--- src/rtl/spi_ram_master.sv ---
// spi_ram_master
//   Host-side SPI master for the SPI slave/RAM subsystem. Accepts one request
//   at a time over a valid/ready handshake and sequences it as two command
//   frames (address, then data). Reads add a turnaround window and an
//   ADDR_SIZE-bit capture of MISO, after which the byte is returned on a
//   one-cycle response strobe. One MOSI bit per clk cycle, no divided SCLK.
//
// Parameters
//   ADDR_SIZE : address/data width; frame length is ADDR_SIZE+3 bits
//   READ_TA   : idle cycles between the read-data command bits and the first
//               MISO sample (0 allowed)
//
// Ports
//   clk, rst_n                 : clock, asynchronous active-low reset
//   req_valid/req_ready        : request handshake (ready only in IDLE)
//   req_wr/req_addr/req_wdata  : request fields, captured at acceptance
//   rsp_valid/rsp_rdata        : one-cycle read strobe, data held until the
//                                next read completes
//   busy                       : transaction in progress (~req_ready)
//   SS_n, MOSI, MISO           : SPI pins
module spi_ram_master #(
  parameter int ADDR_SIZE = 8,
  parameter int READ_TA   = 2
) (
  input  logic                 clk,
  input  logic                 rst_n,
  input  logic                 req_valid,
  output logic                 req_ready,
  input  logic                 req_wr,
  input  logic [ADDR_SIZE-1:0] req_addr,
  input  logic [ADDR_SIZE-1:0] req_wdata,
  output logic                 rsp_valid,
  output logic [ADDR_SIZE-1:0] rsp_rdata,
  output logic                 busy,
  output logic                 SS_n,
  output logic                 MOSI,
  input  logic                 MISO
);

  localparam int F       = ADDR_SIZE + 3;
  localparam int CNT_MAX = (F > READ_TA) ? F : READ_TA;
  localparam int CNT_W   = $clog2(CNT_MAX + 1);

  localparam logic [CNT_W-1:0] CNT_FRAME = CNT_W'(F - 1);
  localparam logic [CNT_W-1:0] CNT_TURN  = CNT_W'((READ_TA > 0) ? READ_TA - 1 : 0);
  localparam logic [CNT_W-1:0] CNT_CAP   = CNT_W'(ADDR_SIZE - 1);
  localparam logic [CNT_W-1:0] CNT_ONE   = CNT_W'(1);

  typedef enum logic [2:0] {
    S_IDLE,
    S_SHIFT1,
    S_GAP,
    S_SHIFT2,
    S_TURN,
    S_CAPTURE
  } state_t;

  state_t                 state, state_nxt;
  logic [CNT_W-1:0]       cnt, cnt_nxt;
  logic                   cnt_zero;
  logic                   accept;
  logic                   done;

  logic                   wr_q;
  logic [ADDR_SIZE-1:0]   wdata_q;
  logic [F-1:0]           tx_q;
  logic [ADDR_SIZE-1:0]   rx_q;

  assign cnt_zero = (cnt == '0);
  assign accept   = req_valid && (state == S_IDLE);

  // Next-state / counter logic. The counter always holds the number of
  // remaining cycles in the current state minus one.
  always_comb begin
    state_nxt = state;
    cnt_nxt   = cnt;
    done      = 1'b0;
    case (state)
      S_IDLE: begin
        if (req_valid) begin
          state_nxt = S_SHIFT1;
          cnt_nxt   = CNT_FRAME;
        end
      end
      S_SHIFT1: begin
        if (cnt_zero) state_nxt = S_GAP;
        else          cnt_nxt   = cnt - CNT_ONE;
      end
      S_GAP: begin
        state_nxt = S_SHIFT2;
        cnt_nxt   = CNT_FRAME;
      end
      S_SHIFT2: begin
        if (cnt_zero) begin
          if (wr_q) begin
            state_nxt = S_IDLE;
          end else if (READ_TA == 0) begin
            state_nxt = S_CAPTURE;
            cnt_nxt   = CNT_CAP;
          end else begin
            state_nxt = S_TURN;
            cnt_nxt   = CNT_TURN;
          end
        end else begin
          cnt_nxt = cnt - CNT_ONE;
        end
      end
      S_TURN: begin
        if (cnt_zero) begin
          state_nxt = S_CAPTURE;
          cnt_nxt   = CNT_CAP;
        end else begin
          cnt_nxt = cnt - CNT_ONE;
        end
      end
      S_CAPTURE: begin
        if (cnt_zero) begin
          state_nxt = S_IDLE;
          done      = 1'b1;
        end else begin
          cnt_nxt = cnt - CNT_ONE;
        end
      end
      default: state_nxt = S_IDLE;
    endcase
  end

  // Control state: FSM, counter and response registers.
  always_ff @(posedge clk or negedge rst_n) begin
    if (!rst_n) begin
      state     <= S_IDLE;
      cnt       <= '0;
      rsp_valid <= 1'b0;
      rsp_rdata <= '0;
    end else begin
      state     <= state_nxt;
      cnt       <= cnt_nxt;
      rsp_valid <= done;
      // The final MISO bit is sampled on the same edge that leaves CAPTURE.
      if (done) rsp_rdata <= {rx_q[ADDR_SIZE-2:0], MISO};
    end
  end

  // Datapath: request capture, transmit shifter, receive shifter. These are
  // never observed outside the states that load them, so they carry no reset.
  always_ff @(posedge clk) begin
    if (accept) begin
      wr_q    <= req_wr;
      wdata_q <= req_wdata;
      // Leading bit duplicates cmd[1]; cmd = {~wr, 0} for the address frame.
      tx_q    <= {~req_wr, ~req_wr, 1'b0, req_addr};
    end else if (state == S_GAP) begin
      tx_q <= {~wr_q, ~wr_q, 1'b1, (wr_q ? wdata_q : {ADDR_SIZE{1'b0}})};
    end else if ((state == S_SHIFT1) || (state == S_SHIFT2)) begin
      tx_q <= {tx_q[F-2:0], 1'b0};
    end
    if (state == S_CAPTURE) rx_q <= {rx_q[ADDR_SIZE-2:0], MISO};
  end

  // Outputs decode directly from registered state so SS_n rises as soon as
  // reset is asserted and MOSI only moves after a rising edge.
  assign req_ready = (state == S_IDLE);
  assign busy      = ~req_ready;
  assign SS_n      = (state == S_IDLE) || (state == S_GAP);
  assign MOSI      = ((state == S_SHIFT1) || (state == S_SHIFT2)) && tx_q[F-1];

endmodule

--- config.mk ---
export PLATFORM = asap7
export DESIGN_NAME = spi_ram_master
export DESIGN_NICKNAME = d
export VERILOG_FILES = /design/src/rtl/spi_ram_master.sv
export SDC_FILE = /design/constraint.sdc
export NUM_CORES = 1
export LEC_CHECK = 0
export ABC_AREA = 1
export BUFFER_PORTS_ARGS = -buffer_cell BUFx2_ASAP7_75t_R
export CELL_PAD_IN_SITES_DETAIL_PLACEMENT = 1
export CELL_PAD_IN_SITES_GLOBAL_PLACEMENT = 1
export CORE_MARGIN = 2
export CORE_UTILIZATION = 35
export CORNER = TC
export CTS_CLUSTER_SIZE = 12
export DETAILED_ROUTE_END_ITERATION = 10
export PLACE_DENSITY = 0.78
export SKIP_LAST_GASP = 1
export SYNTH_ARGS = -nofsm -noshare
export SYNTH_HDL_FRONTEND = slang
export SYNTH_SLANG_ARGS = --single-unit
--- constraint.sdc ---
# times in ps, capacitances in fF
create_clock -name clk -period 271 [get_ports clk]
set_input_delay 54.2 -clock clk [delete_from_list [all_inputs] [get_ports clk]]
set_output_delay 54.2 -clock clk [all_outputs]
set_load 0.5 [all_outputs]
==> Word-level counts from Yosys, hierarchy flattened <==
Index checks and enable logic that the tools add are counted.
{ "totals": {"word_cells": 56, "out_inout_bits": 13, "register_bits": 43} }
{ "classes": {"n_reduce_logical": 12, "n_addsub": 1, "n_bitwise": 3, "eq_ne": 12, "mux": 19} }
{ "ops": {"columns": ["operator", "count"], "rows": [
  ["2-to-1 mux 11 bit", 3],
  ["2-to-1 mux 4 bit", 5],
  ["one-hot mux 4 bit (5 select lines)", 1],
  ["2-to-1 mux 3 bit", 6],
  ["one-hot mux 3 bit (6 select lines)", 1],
  ["!= test 2 bit (second input constant)", 6],
  ["2-to-1 mux 8 bit", 1],
  ["equality test 3 x 2 -> 1 bit (second input constant)", 2],
  ["equality test 3 bit (second input constant)", 2],
  ["AND reduction 5 bit", 1],
  ["nonzero test 5 bit", 1],
  ["zero test 4 bit", 1],
  ["AND reduction 4 bit", 1],
  ["subtractor 4 x 1 -> 4 bit (second input constant)", 1],
  ["equality test 3 x 1 -> 1 bit (second input constant)", 1],
  ["zero test 3 bit", 1],
  ["!= test 3 bit (second input constant)", 1],
  ["NOT 1 bit", 3],
  ["nonzero test 3 bit", 1],
  ["logical AND 1 bit", 2],
  ["logical OR 1 bit", 2],
  ["2-to-1 mux 1 bit", 2],
  ["nonzero test 2 bit", 1],
  ["OR reduction 2 bit", 1]
]} }

==> Longest topological paths before layout <==
Gate-level depths: netlist (run 1).
{ "depth": {"ltp_word": 5, "mapped_depth": 8, "depth_no_buf": 7} }

==> Worst setup path after synthesis (run 1) <==
Ideal clock, no wire load.
{ "synth_timing": {"path_type": "reg2reg", "startpoint": "register state[2]", "endpoint": "register rsp_rdata[0]", "path_buffers": 2, "required_ps": 252.2, "arrival_time_ps": 250.8, "slack_ps": 1.4, "setup_ps": 18.8, "path_stages_with_launch": 8, "path_cell_list": "DFFASRHQNx1 > INVx4 > AND3x1 > BUFx6f > NAND2x2 > BUFx6f > NAND2x2 > OA21x2"} }
{ "synth_between": {"elab_chain_cells": 2} }
{ "synth_lines": {"columns": ["element", "line_no", "text"], "rows": [
  ["from (decl)", "58", "state_t state, state_nxt;"],
  ["from (signal assigned)", "136", "state <= state_nxt;"],
  ["equality test 3 bit", "78", "case (state)"],
  ["2-to-1 mux 1 bit", "78", null],
  ["to (signal assigned)", "140", "if (done) rsp_rdata <= {rx_q[ADDR_SIZE-2:0], MISO};"],
  ["to (decl)", "33", "output logic [ADDR_SIZE-1:0] rsp_rdata,"]
]} }
Every way passes these cells.
A chain may end at the register's enable or synchronous reset.

==> Worst setup path after layout (run 1) <==
{ "layout_timing": {"startpoint": "register state[2]", "endpoint": "output port SS_n"} }
{ "layout_between": {"elab_chain_cells": 2, "word_cells_on_any_way": 3} }
{ "layout_lines": {"columns": ["element", "line_no", "text"], "rows": [
  ["equality test 3 x 2 -> 1 bit or zero test 3 bit (tied branches)", "164", "assign SS_n = (state == S_IDLE) || (state == S_GAP);"],
  ["logical OR 1 bit (*)", "164", null],
  ["to (decl)", "35", "output logic SS_n,"]
]} }
Mark *: on every way between the ends. The rest lies on a longest branch, timed or not.

==> metrics.csv, run 1 <==
stage,metric,value,unit
status,outcome,"finished, violations left",
status,violated checks,setup timing,
timing,max_slew headroom,77.0,%
clocking,clk buf depth,2,
route,Routed WL,762,µm
synthesis,syn avg cell area,0.135,µm²
clocking,Clock transition at path regs,47,ps
synthesis,Yosys top cell by area,DFFHQNx1,
hold_path,Hold WC Path Type,input pin to asynchronous set/reset pin,
floorplan,core box area,96.1,µm²
final_layout,nets@finish,372,
synthesis,Syn. warnings,1,
clocking,CTS Buf Count,5,
route,M3 WL,386,µm
synthesis,"Top FF cell, synth",DFFHQNx1,
final_layout,footprint of the multi-input gates,18.0,µm²
timing,minimum clock period,276,ps
final_layout,area grow syn2layout,26.7,%
worst_setup_path,CP Capture Type,output port,
clocking,"Clk Latency, worst-skew pair",58,ps
timing,setup ws final,-5.07,ps
timing,WHS,8.22,ps
power_and_ir_drop,internal power,723,µW
place,hpwl dp,533,µm
floorplan,Ports,34,
worst_setup_path,kind of critical path,flip-flop to output port,
timing,"Hold Vio Cnt, Final",0,
worst_setup_path,largest stage delay on the critical path,73,ps
power_and_ir_drop,switch share,45.0,%
timing,RSZ-0062 raised after global routing,yes,
synthesis,register area share after synthesis,40.1,%
worst_setup_path,CP arrival,222,ps
route,Initial DRC Count,41,
timing,Fmax,3620,MHz
global_routing,first-pass GRT wire length,1170,µm
timing,final worst clock skew,6.01,ps
floorplan,floorplan die height,14.0,µm
worst_setup_path,"Max FO, Critical Path",3,
route,DR DRC count,0,
floorplan,Starting Density,36.2,%
route,DRT M2 WL,299,µm
final_layout,fillers,668,
synthesis,"top cells by area, synth","DFFHQNx1 (23%), DFFASRHQNx1 (17%), OAI21x1 (14%)",
timing,Least-Margin Pin Slew,73.7,ps
timing,setup violators final,3,
run,Max Cap Viol,0,
power_and_ir_drop,cell leakage power,35.3,nW
final_layout,Sequential Area,13.9,µm²
synthesis,Yosys reg bits,43,
route,via count,2448,
global_routing,M3 GRT Util,9.08,%
synthesis,commonest cells in the netlist,"OAI21x1 (42), INVx1 (33), NOR2x1 (30), DFFHQNx1 (27), AO21x1 (24)",
synthesis,share of async-settable or async-resettable flops after synthesis,37.2,%
worst_setup_path,Startpoint Class,flip-flop,
timing,Final TNS setup,-10.8,ps
timing,Slew Limit Fails,0,
clocking,Clock Sinks,43,
worst_setup_path,CP endpoint,SS_n,
power_and_ir_drop,switching power total,591,µW
synthesis,cells after synthesis,258,
synthesis,distinct cell type count after synthesis,32,
place,area post-placement,40.0,µm²
global_routing,total gr overflow,0,
clocking,H-tree Lvls,2,
worst_setup_path,register-to-register setup slack,4,ps
global_routing,M2 Usage GRT,9.86,%
power_and_ir_drop,PwrDens,29900,nW/µm²
place,pre-CTS WS,-2.44,ps
place,gpl congestion,0.547,
worst_setup_path,Register-to-Register Path Depth,9,
timing,period utilization,102,%
route,DR vias/cell,5.77,
power_and_ir_drop,combinational share of power,63.1,%
global_routing,vias in the first global route,2399,
final_layout,diodes inserted,0,
route,M4 WL,54,µm
floorplan,# rows,36,
power_and_ir_drop,Sequential Power Share,29.4,%
floorplan,die area,195,µm²
worst_setup_path,reg2reg start,state[1],
final_layout,fin area,44.0,µm²
worst_setup_path,RR Endpoint,cnt[0],
place,input/output buffers,33,
synthesis,Mapped Area,34.7,µm²
power_and_ir_drop,Power Total,1.31,mW
global_routing,largest net degree at the start of global routing,18,
worst_setup_path,"Req. time, crit path",217,ps
global_routing,M4 usage,1.86,%
clocking,CTS tree,built,
floorplan,die width,14.0,µm
global_routing,Tot GR Track Use,4.56,%
clocking,root buf cell,BUFx2,
final_layout,ratio of cells with drive above 1 in the final layout,32.7,%
global_routing,Most Crowded Layer GR,M2,
route,WL per Instance,1.80,µm
power_and_ir_drop,clock power share,7.4,%
worst_setup_path,CP cell instances,BUFx6f > BUFx4f > NAND2x2 > INVx3 > BUFx2,
worst_setup_path,"Slowest-stage cell, CP",DFFASRHQNx1,
synthesis,"count leader, synth",OAI21x1,
route,drt pass-1 iters,4,
synthesis,top cell type's share of synthesized area,22.7,%
power_and_ir_drop,Peak VDD IR,7110,µV
route,antenna-violating nets left,0,
worst_setup_path,CP startpoint,state[2],
==> worst min-delay path by stage <==
stage	slack, ps	start	endpoint	cells after the start
2_1_floorplan	33	rst_n	cnt[0]	0
6_report	8	rst_n	cnt[2]	2
5_1_grt	5	req_wdata[5]	wdata_q[5]	2
4_1_cts	8	req_wdata[5]	wdata_q[5]	2
3_5_place_dp	54	rx_q[6]	rx_q[6]	1
3_3_place_gp	54	rx_q[6]	rx_q[6]	1
==> area by class of cell <==
type	instances	area share, %
clock buffer	5	0.828
inverter	38	4.37
multi-input combinational	170	41.0
tap	72	4.77
clock inverter	3	0.662
sequential	43	31.7
tie	16	1.59
timing repair inverter	1	0.166
timing repair buffer	76	15.0
==> stage by stage <==
step | util [%] | cells
after floorplan | - | 273
after global placement | 41.7 | 384
after detailed placement | 41.7 | 384
after CTS | 43.8 | 406
after global routing | 45.8 | 424
final | 45.8 | 424
==> layout by cell type, fill, tap and decap left out, drive strengths merged <==
cell	instances
TIEHI	16
NOR3	1
NOR2	35
XNOR2	1
AOI221	1
OR2	1
NAND3	5
DFFHQN	27
INV	42
DFFASRHQN	16
OAI21	42
AOI21	14
OA21	4
BUF	81
AND3	3
AND2	5
OR3	7
NAND2	26
OAI22	1
AO21	24
==> sequential cells by signal (all words and copies together) (netlist names) <==
name,cells
cnt,4
rsp_rdata,8
rsp_valid,1
rx_q,7
state,3
tx_q,11
wdata_q,8
wr_q,1
==> routing by layer <==
layer  vias up  part of all wire (%)
M1        1002                     -
M6           0                     0
M5           0                   2.6
M4          16                   7.1
M7           -                     0
M3          81                    51
M2        1349                    39
==> power groups by stage <==
| stage | clock network (mW) | logic, mW | registers, mW |
|---|---|---|---|
| global route | 0.104 | 0.873 | 0.393 |
| global placement | 0 | 0.683 | 0.399 |
| floorplan | 0 | 0.587 | 0.402 |
| finish | 0.0977 | 0.830 | 0.387 |
| detailed placement | 0 | 0.691 | 0.401 |
| CTS | 0.0988 | 0.760 | 0.388 |
==> critical path: cells and delay by family, from the launching register on <==
family | cells | cell delay, ps
buf+inv | 4 | 75
simple gates | 1 | 15
flops | 1 | 73
==> repair_timing <==
item                       in CTS  in global routing
setup endpoints to repair       7                 27
hold buffers                    1                  0
resized for setup               6                 13
pin swaps                       3                  5
setup buffers                  13                 13
hold endpoints to repair       16                  0
cloned                          0                  5
==> cells by family (layout without fill, tap and decap cells) <==
| group | after synthesis | in the layout | synth area share (%) |
|---|---|---|---|
| buffers and inverters | 48 | 123 | 9.40 |
| and+or+nand+nor | 79 | 83 | 22.9 |
| DFF | 43 | 43 | 40.1 |
| other | 1 | 16 | 0.126 |
| AOI/OAI and AO/OA | 86 | 86 | 27.0 |
| xor gates and xnor gates | 1 | 1 | 0.462 |
Note: power is estimated with default switching activity, not from simulation.
==> run 2: changes to the inputs <==
Settings changed: CELL_PAD_IN_SITES_DETAIL_PLACEMENT 1 to 0, PLACE_DENSITY 0.78 to 0.76.
Clock period 271 ps to 320 ps, I/O delays scaled along.
==> metrics.csv, run 2 (synthesis results as in run 1) <==
stage,metric,value,unit,change
global_routing,first-pass GRT wire length,1020,µm,-13%
place,placed cells,377,,-1.8%
floorplan,Starting Density,36.2,%,unchanged
final_layout,biggest regs,"tx_q x11, rsp_rdata x8, wdata_q x8",,
power_and_ir_drop,cell leakage power,30.5,nW,-14%
timing,minimum clock period,305,ps,
clocking,Clock Sinks,43,,unchanged
global_routing,Tot GR Track Use,3.98,%,-0.58 points
timing,setup violators final,0,,-3
clocking,H-tree Lvls,2,,unchanged
route,Routed WL,603,µm,-21%
run,Max Cap Viol,0,,unchanged
timing,setup ws final,15.1,ps,+20.2 ps
route,drt pass-1 iters,4,,unchanged
route,DR vias/cell,5.67,,-1.9%
timing,Slew Limit Fails,0,,unchanged
place,input/output buffers,33,,unchanged
power_and_ir_drop,Peak VDD IR,6620,µV,-6.9%
clocking,clk buf depth,2,,unchanged
final_layout,final non-filler cell total,392,,-7.5%
final_layout,diodes inserted,0,,unchanged
place,pre-CTS WS,34.7,ps,+37.2 ps
final_layout,fin util,42.5,%,-3.4 points
global_routing,vias in the first global route,2134,,-11%
global_routing,total gr overflow,0,,unchanged
status,outcome,completed,,
place,hpwl dp,485,µm,-8.9%
final_layout,ratio of cells with drive above 1 in the final layout,25.6,%,-7.0 points
clocking,CTS Buf Count,5,,unchanged
worst_setup_path,kind of critical path,flip-flop to output port,,
worst_setup_path,register-to-register setup slack,42,ps,+38 ps
power_and_ir_drop,PwrDens,24400,nW/µm²,-18%
worst_setup_path,CP Capture Type,output port,,
floorplan,Ports,34,,unchanged
final_layout,most frequent cells in the layout,"OAI21x1 (42), BUFx2 (38), INVx1 (32)",,
route,DR DRC count,0,,unchanged
timing,period utilization,95.3,%,
worst_setup_path,Register-to-Register Path Depth,7,,-2
worst_setup_path,"Req. time, crit path",256,ps,+39 ps
floorplan,die area,195,µm²,unchanged
worst_setup_path,CP arrival,241,ps,+19 ps
floorplan,floorplan die height,14.0,µm,unchanged
clocking,"Clk Latency, worst-skew pair",56,ps,-2 ps
final_layout,area grow syn2layout,17.5,%,
route,via count,2221,,-9.3%
clocking,root buf cell,BUFx2,,
floorplan,# rows,36,,unchanged
clocking,cts hold-fix bufs,0,,-1
final_layout,nets@finish,340,,-8.6%
route,Initial DRC Count,40,,-2.4%
worst_setup_path,Startpoint Class,flip-flop,,
place,area post-placement,39.4,µm²,-1.5%
final_layout,fin area,40.8,µm²,-7.3%
route,WL per Instance,1.54,µm,-14%
final_layout,max FFs per register,11,,unchanged
floorplan,core box area,96.1,µm²,unchanged
clocking,CTS tree,built,,
timing,Fmax,3280,MHz,
hold_path,Hold WC Path Type,input pin to asynchronous set/reset pin,,
final_layout,most flop-heavy register,tx_q,,
global_routing,largest net degree at the start of global routing,18,,unchanged
worst_setup_path,"Max FO, Critical Path",5,,+2
timing,"Hold Vio Cnt, Final",0,,unchanged
floorplan,die width,14.0,µm,unchanged
timing,Least-Margin Pin Slew,80.7,ps,+6.98 ps
power_and_ir_drop,Power Total,997,µW,-24%
timing,max_slew headroom,74.8,%,-2.2 points
clocking,Clock transition at path regs,43,ps,-4 ps
timing,RSZ-0062 raised after global routing,no,,
timing,final worst clock skew,6.22,ps,+0.203 ps
route,antenna-violating nets left,0,,unchanged
place,gpl congestion,0.547,,about the same
final_layout,"commonest non-fill, non-tap cell in the layout",OAI21x1,,
## run 2: changes by cell type in the layout (fill, tap and decap cells not counted), moves of 2 or more
cell / delta
BUFx2: +2
BUFx3: -24
BUFx4f: -2
BUFx6f: -3
INVx4: -2
NAND2x1: -2
NOR2x2: -3
## run 2: what timing repair did
action                                  CTS  global route
endpoints found under the setup margin    3             1
resized for setup                         0             1
setup buffers                             4             3
## run 2: power by group
| part | internal [mW] | switching (mW) | total [mW] |
|---|---|---|---|
| Combinational | 0.239 | 0.338 | 0.577 |
| Sequential | 0.278 | 0.0559 | 0.334 |
| Clock | 0.0301 | 0.0556 | 0.0857 |
| Total | 0.548 | 0.450 | 0.997 |
## run 2: through the flow
step | setup TNS (ps) | hold slack [ps]
6_report | 0 | 5.65
5_1_grt | 0 | 4.17
4_1_cts | -0.358 | 6.51
3_5_place_dp | 0 | 53.9
3_3_place_gp | 0 | 53.6
2_1_floorplan | 0 | 42.8
## run 2: cell type report
type / count / area [µm²]
Tie cell: 16 / 0.700
Inverter: 38 / 1.87
Multi-Input combinational cell: 166 / 17.5
Fill cell: 520 / 55.2
Clock inverter: 2 / 0.190
Sequential cell: 43 / 13.9
Clock buffer: 6 / 0.539
Tap cell: 72 / 2.10
Timing Repair Buffer: 49 / 3.98
## run 2: worst paths after layout
path | from | endpoint
max reg2reg | state[2] | tx_q[9]
min | rst_n | cnt[2]
min reg2reg | rx_q[6] | rx_q[6]
min in group clk | req_wdata[7] | wdata_q[7]
max in group asynchronous | rst_n | rsp_rdata[5]
max | state[2] | MOSI
## run 2: metal layers
metal	track usage, %	share of wire, %	wire length [µm]	vias up
M7	0	0	0	-
M6	0	0	0	0
M5	1.08	2.8	17	0
M4	1.74	7.1	43	17
M3	7.68	47	283	78
M2	8.90	43	259	1192
M1	-	-	-	934
## run 2: critical path, stage by stage, from the launching register on
cell         delay [ps]
DFFASRHQNx1          74
BUFx6f               28
INVx4                12
NOR2x1               21
INVx2                17
NOR2x1               12
BUFx2                20
==> run 3: changes to the inputs <==
Settings changed: CELL_PAD_IN_SITES_DETAIL_PLACEMENT 0 to 2, CELL_PAD_IN_SITES_GLOBAL_PLACEMENT 1 to 2, PLACE_DENSITY 0.76 to 0.86.
==> metrics.csv, run 3 (synthesis results as in run 1) <==
stage,metric,value,unit,change
status,outcome,completed,,
clocking,CTS Buf Count,5,,unchanged
worst_setup_path,CP cell instances,BUFx6f > INVx4 > NOR2x2 > INVx2 > NOR2x1 > BUFx2,,
clocking,Clock transition at path regs,43,ps,about the same
route,DR DRC count,0,,unchanged
final_layout,"commonest non-fill, non-tap cell in the layout",OAI21x1,,
floorplan,Starting Density,36.2,%,unchanged
place,hpwl dp,557,µm,+15%
floorplan,floorplan die height,14.0,µm,unchanged
timing,final worst clock skew,5.96,ps,-0.252 ps
worst_setup_path,kind of critical path,flip-flop to output port,,
global_routing,first-pass GRT wire length,1150,µm,+13%
worst_setup_path,reg2reg start,cnt[0],,
final_layout,diodes inserted,0,,unchanged
clocking,cts hold-fix bufs,0,,unchanged
worst_setup_path,CP arrival,247,ps,+6 ps
global_routing,Tot GR Track Use,4.53,%,+0.55 points
hold_path,Hold WC Path Type,input pin to asynchronous set/reset pin,,
worst_setup_path,CP startpoint,state[2],,
power_and_ir_drop,cell leakage power,30.2,nW,-1.0%
place,input/output buffers,33,,unchanged
timing,Slew Limit Fails,0,,unchanged
run,Max Cap Viol,0,,unchanged
global_routing,largest net degree at the start of global routing,20,,+2
clocking,root buf cell,BUFx2,,
route,Routed WL,691,µm,+15%
final_layout,max FFs per register,11,,unchanged
timing,setup violators final,0,,unchanged
timing,minimum clock period,311,ps,+6.09 ps
power_and_ir_drop,Power Total,1.00,mW,+0.71%
worst_setup_path,"Max FO, Critical Path",8,,+3
worst_setup_path,"Req. time, crit path",256,ps,about the same
final_layout,most flop-heavy register,tx_q,,
global_routing,total gr overflow,0,,unchanged
worst_setup_path,RR Endpoint,rsp_rdata[5],,
worst_setup_path,Startpoint Class,flip-flop,,
worst_setup_path,largest stage delay on the critical path,73,ps,about the same
final_layout,most frequent cells in the layout,"OAI21x1 (42), BUFx2 (38), INVx1 (32)",,
floorplan,die area,195,µm²,unchanged
final_layout,biggest regs,"tx_q x11, rsp_rdata x8, wdata_q x8",,
timing,RSZ-0062 raised after global routing,yes,,
place,gpl congestion,0.559,,+2.3%
final_layout,fillers,624,,+20%
timing,Least-Margin Pin Slew,81.9,ps,+1.23 ps
worst_setup_path,register-to-register setup slack,43,ps,about the same
clocking,"Clk Latency, worst-skew pair",57,ps,about the same
floorplan,core box area,96.1,µm²,unchanged
route,DRT M2 WL,253,µm,-2.3%
final_layout,nets@finish,336,,-1.2%
worst_setup_path,Register-to-Register Path Depth,4,,-3
place,placed cells,376,,-0.27%
power_and_ir_drop,Peak VDD IR,5650,µV,-15%
final_layout,area grow syn2layout,17.0,%,
clocking,CTS tree,built,,
route,M3 WL,358,µm,+27%
floorplan,Ports,34,,unchanged
timing,Fmax,3220,MHz,-2.0%
floorplan,# rows,36,,unchanged
route,WL per Instance,1.78,µm,+16%
route,drt pass-1 iters,3,,-1
timing,setup ws final,9.05,ps,-6.09 ps
worst_setup_path,CP endpoint,MOSI,,
route,via count,2219,,-0.090%
final_layout,ratio of cells with drive above 1 in the final layout,25.0,%,-0.62 points
place,pre-CTS WS,25.4,ps,-9.34 ps
worst_setup_path,"Slowest-stage cell, CP",DFFASRHQNx1,,
route,M4 WL,50,µm,+16%
route,antenna-violating nets left,0,,unchanged
timing,period utilization,97.2,%,+1.9 points
final_layout,final non-filler cell total,388,,-1.0%
route,DR vias/cell,5.72,,+0.94%
route,Initial DRC Count,48,,+20%
worst_setup_path,CP Capture Type,output port,,
global_routing,vias in the first global route,2366,,+11%
floorplan,die width,14.0,µm,unchanged
clocking,clk buf depth,2,,unchanged
timing,"Hold Vio Cnt, Final",0,,unchanged
final_layout,fin util,42.3,%,-0.17 points
clocking,Clock Sinks,43,,unchanged
timing,max_slew headroom,74.4,%,-0.38 points
clocking,H-tree Lvls,2,,unchanged
power_and_ir_drop,PwrDens,24700,nW/µm²,+1.1%
## run 3: timing repair
item / CTS / global route
setup endpoints to repair: 3 / 3
gates resized for setup: 4 / 1
setup buffers: 2 / 2
## run 3: worst max-delay path: cells and delay by family, from the launching register on
kind / cells / cell delay [ps]
buf+inv: 4 / 83
flops: 1 / 73
simple gates: 2 / 29
## run 3: worst min-delay path by stage
stage	depth (start not counted)	startpoint	slack, ps	to
finish	1	rst_n	6	cnt[2]
global route	1	rst_n	2	rsp_rdata[1]
CTS	1	rst_n	6	cnt[2]
detailed placement	1	rx_q[6]	54	rx_q[6]
global placement	1	rx_q[6]	53	rx_q[6]
floorplan	0	rst_n	43	cnt[0]
## run 3: layer usage
layer / share of wire [%] / GRT usage (%)
M5: 3.9 / 1.53
M2: 37 / 8.72
M4: 7.2 / 2.16
M7: 0 / 0
M3: 52 / 9.58
M6: 0 / 0
## run 3: power by group
group | total [mW] | leakage (nW) | switching, mW | internal, mW
sequential | 0.334 | 8.69 | 0.0560 | 0.278
combinational | 0.582 | 20.7 | 0.347 | 0.235
clock | 0.0882 | 0.853 | 0.0558 | 0.0324
total | 1.00 | 30.2 | 0.459 | 0.545
## run 3: per-stage QoR
stage | area (µm²) | setup TNS, ps | hold WS, ps
5_1_grt | 40.6 | -6.55 | 2.22
2_1_floorplan | 35.4 | 0 | 42.8
4_1_cts | 40.3 | 0 | 5.87
3_5_place_dp | 39.2 | 0 | 53.8
6_report | 40.6 | 0 | 5.55
3_3_place_gp | 39.2 | 0 | 53.5
## run 3: layout make-up
class	count	area [µm²]	share of cell area [%]
sequential	43	13.9	34.3
tap	72	2.10	5.16
multi-input combinational	166	17.6	43.2
tie	16	0.700	1.72
inverter	38	1.87	4.59
timing repair buffer	45	3.75	9.22
clock buffer	6	0.569	1.40
clock inverter	2	0.175	0.430
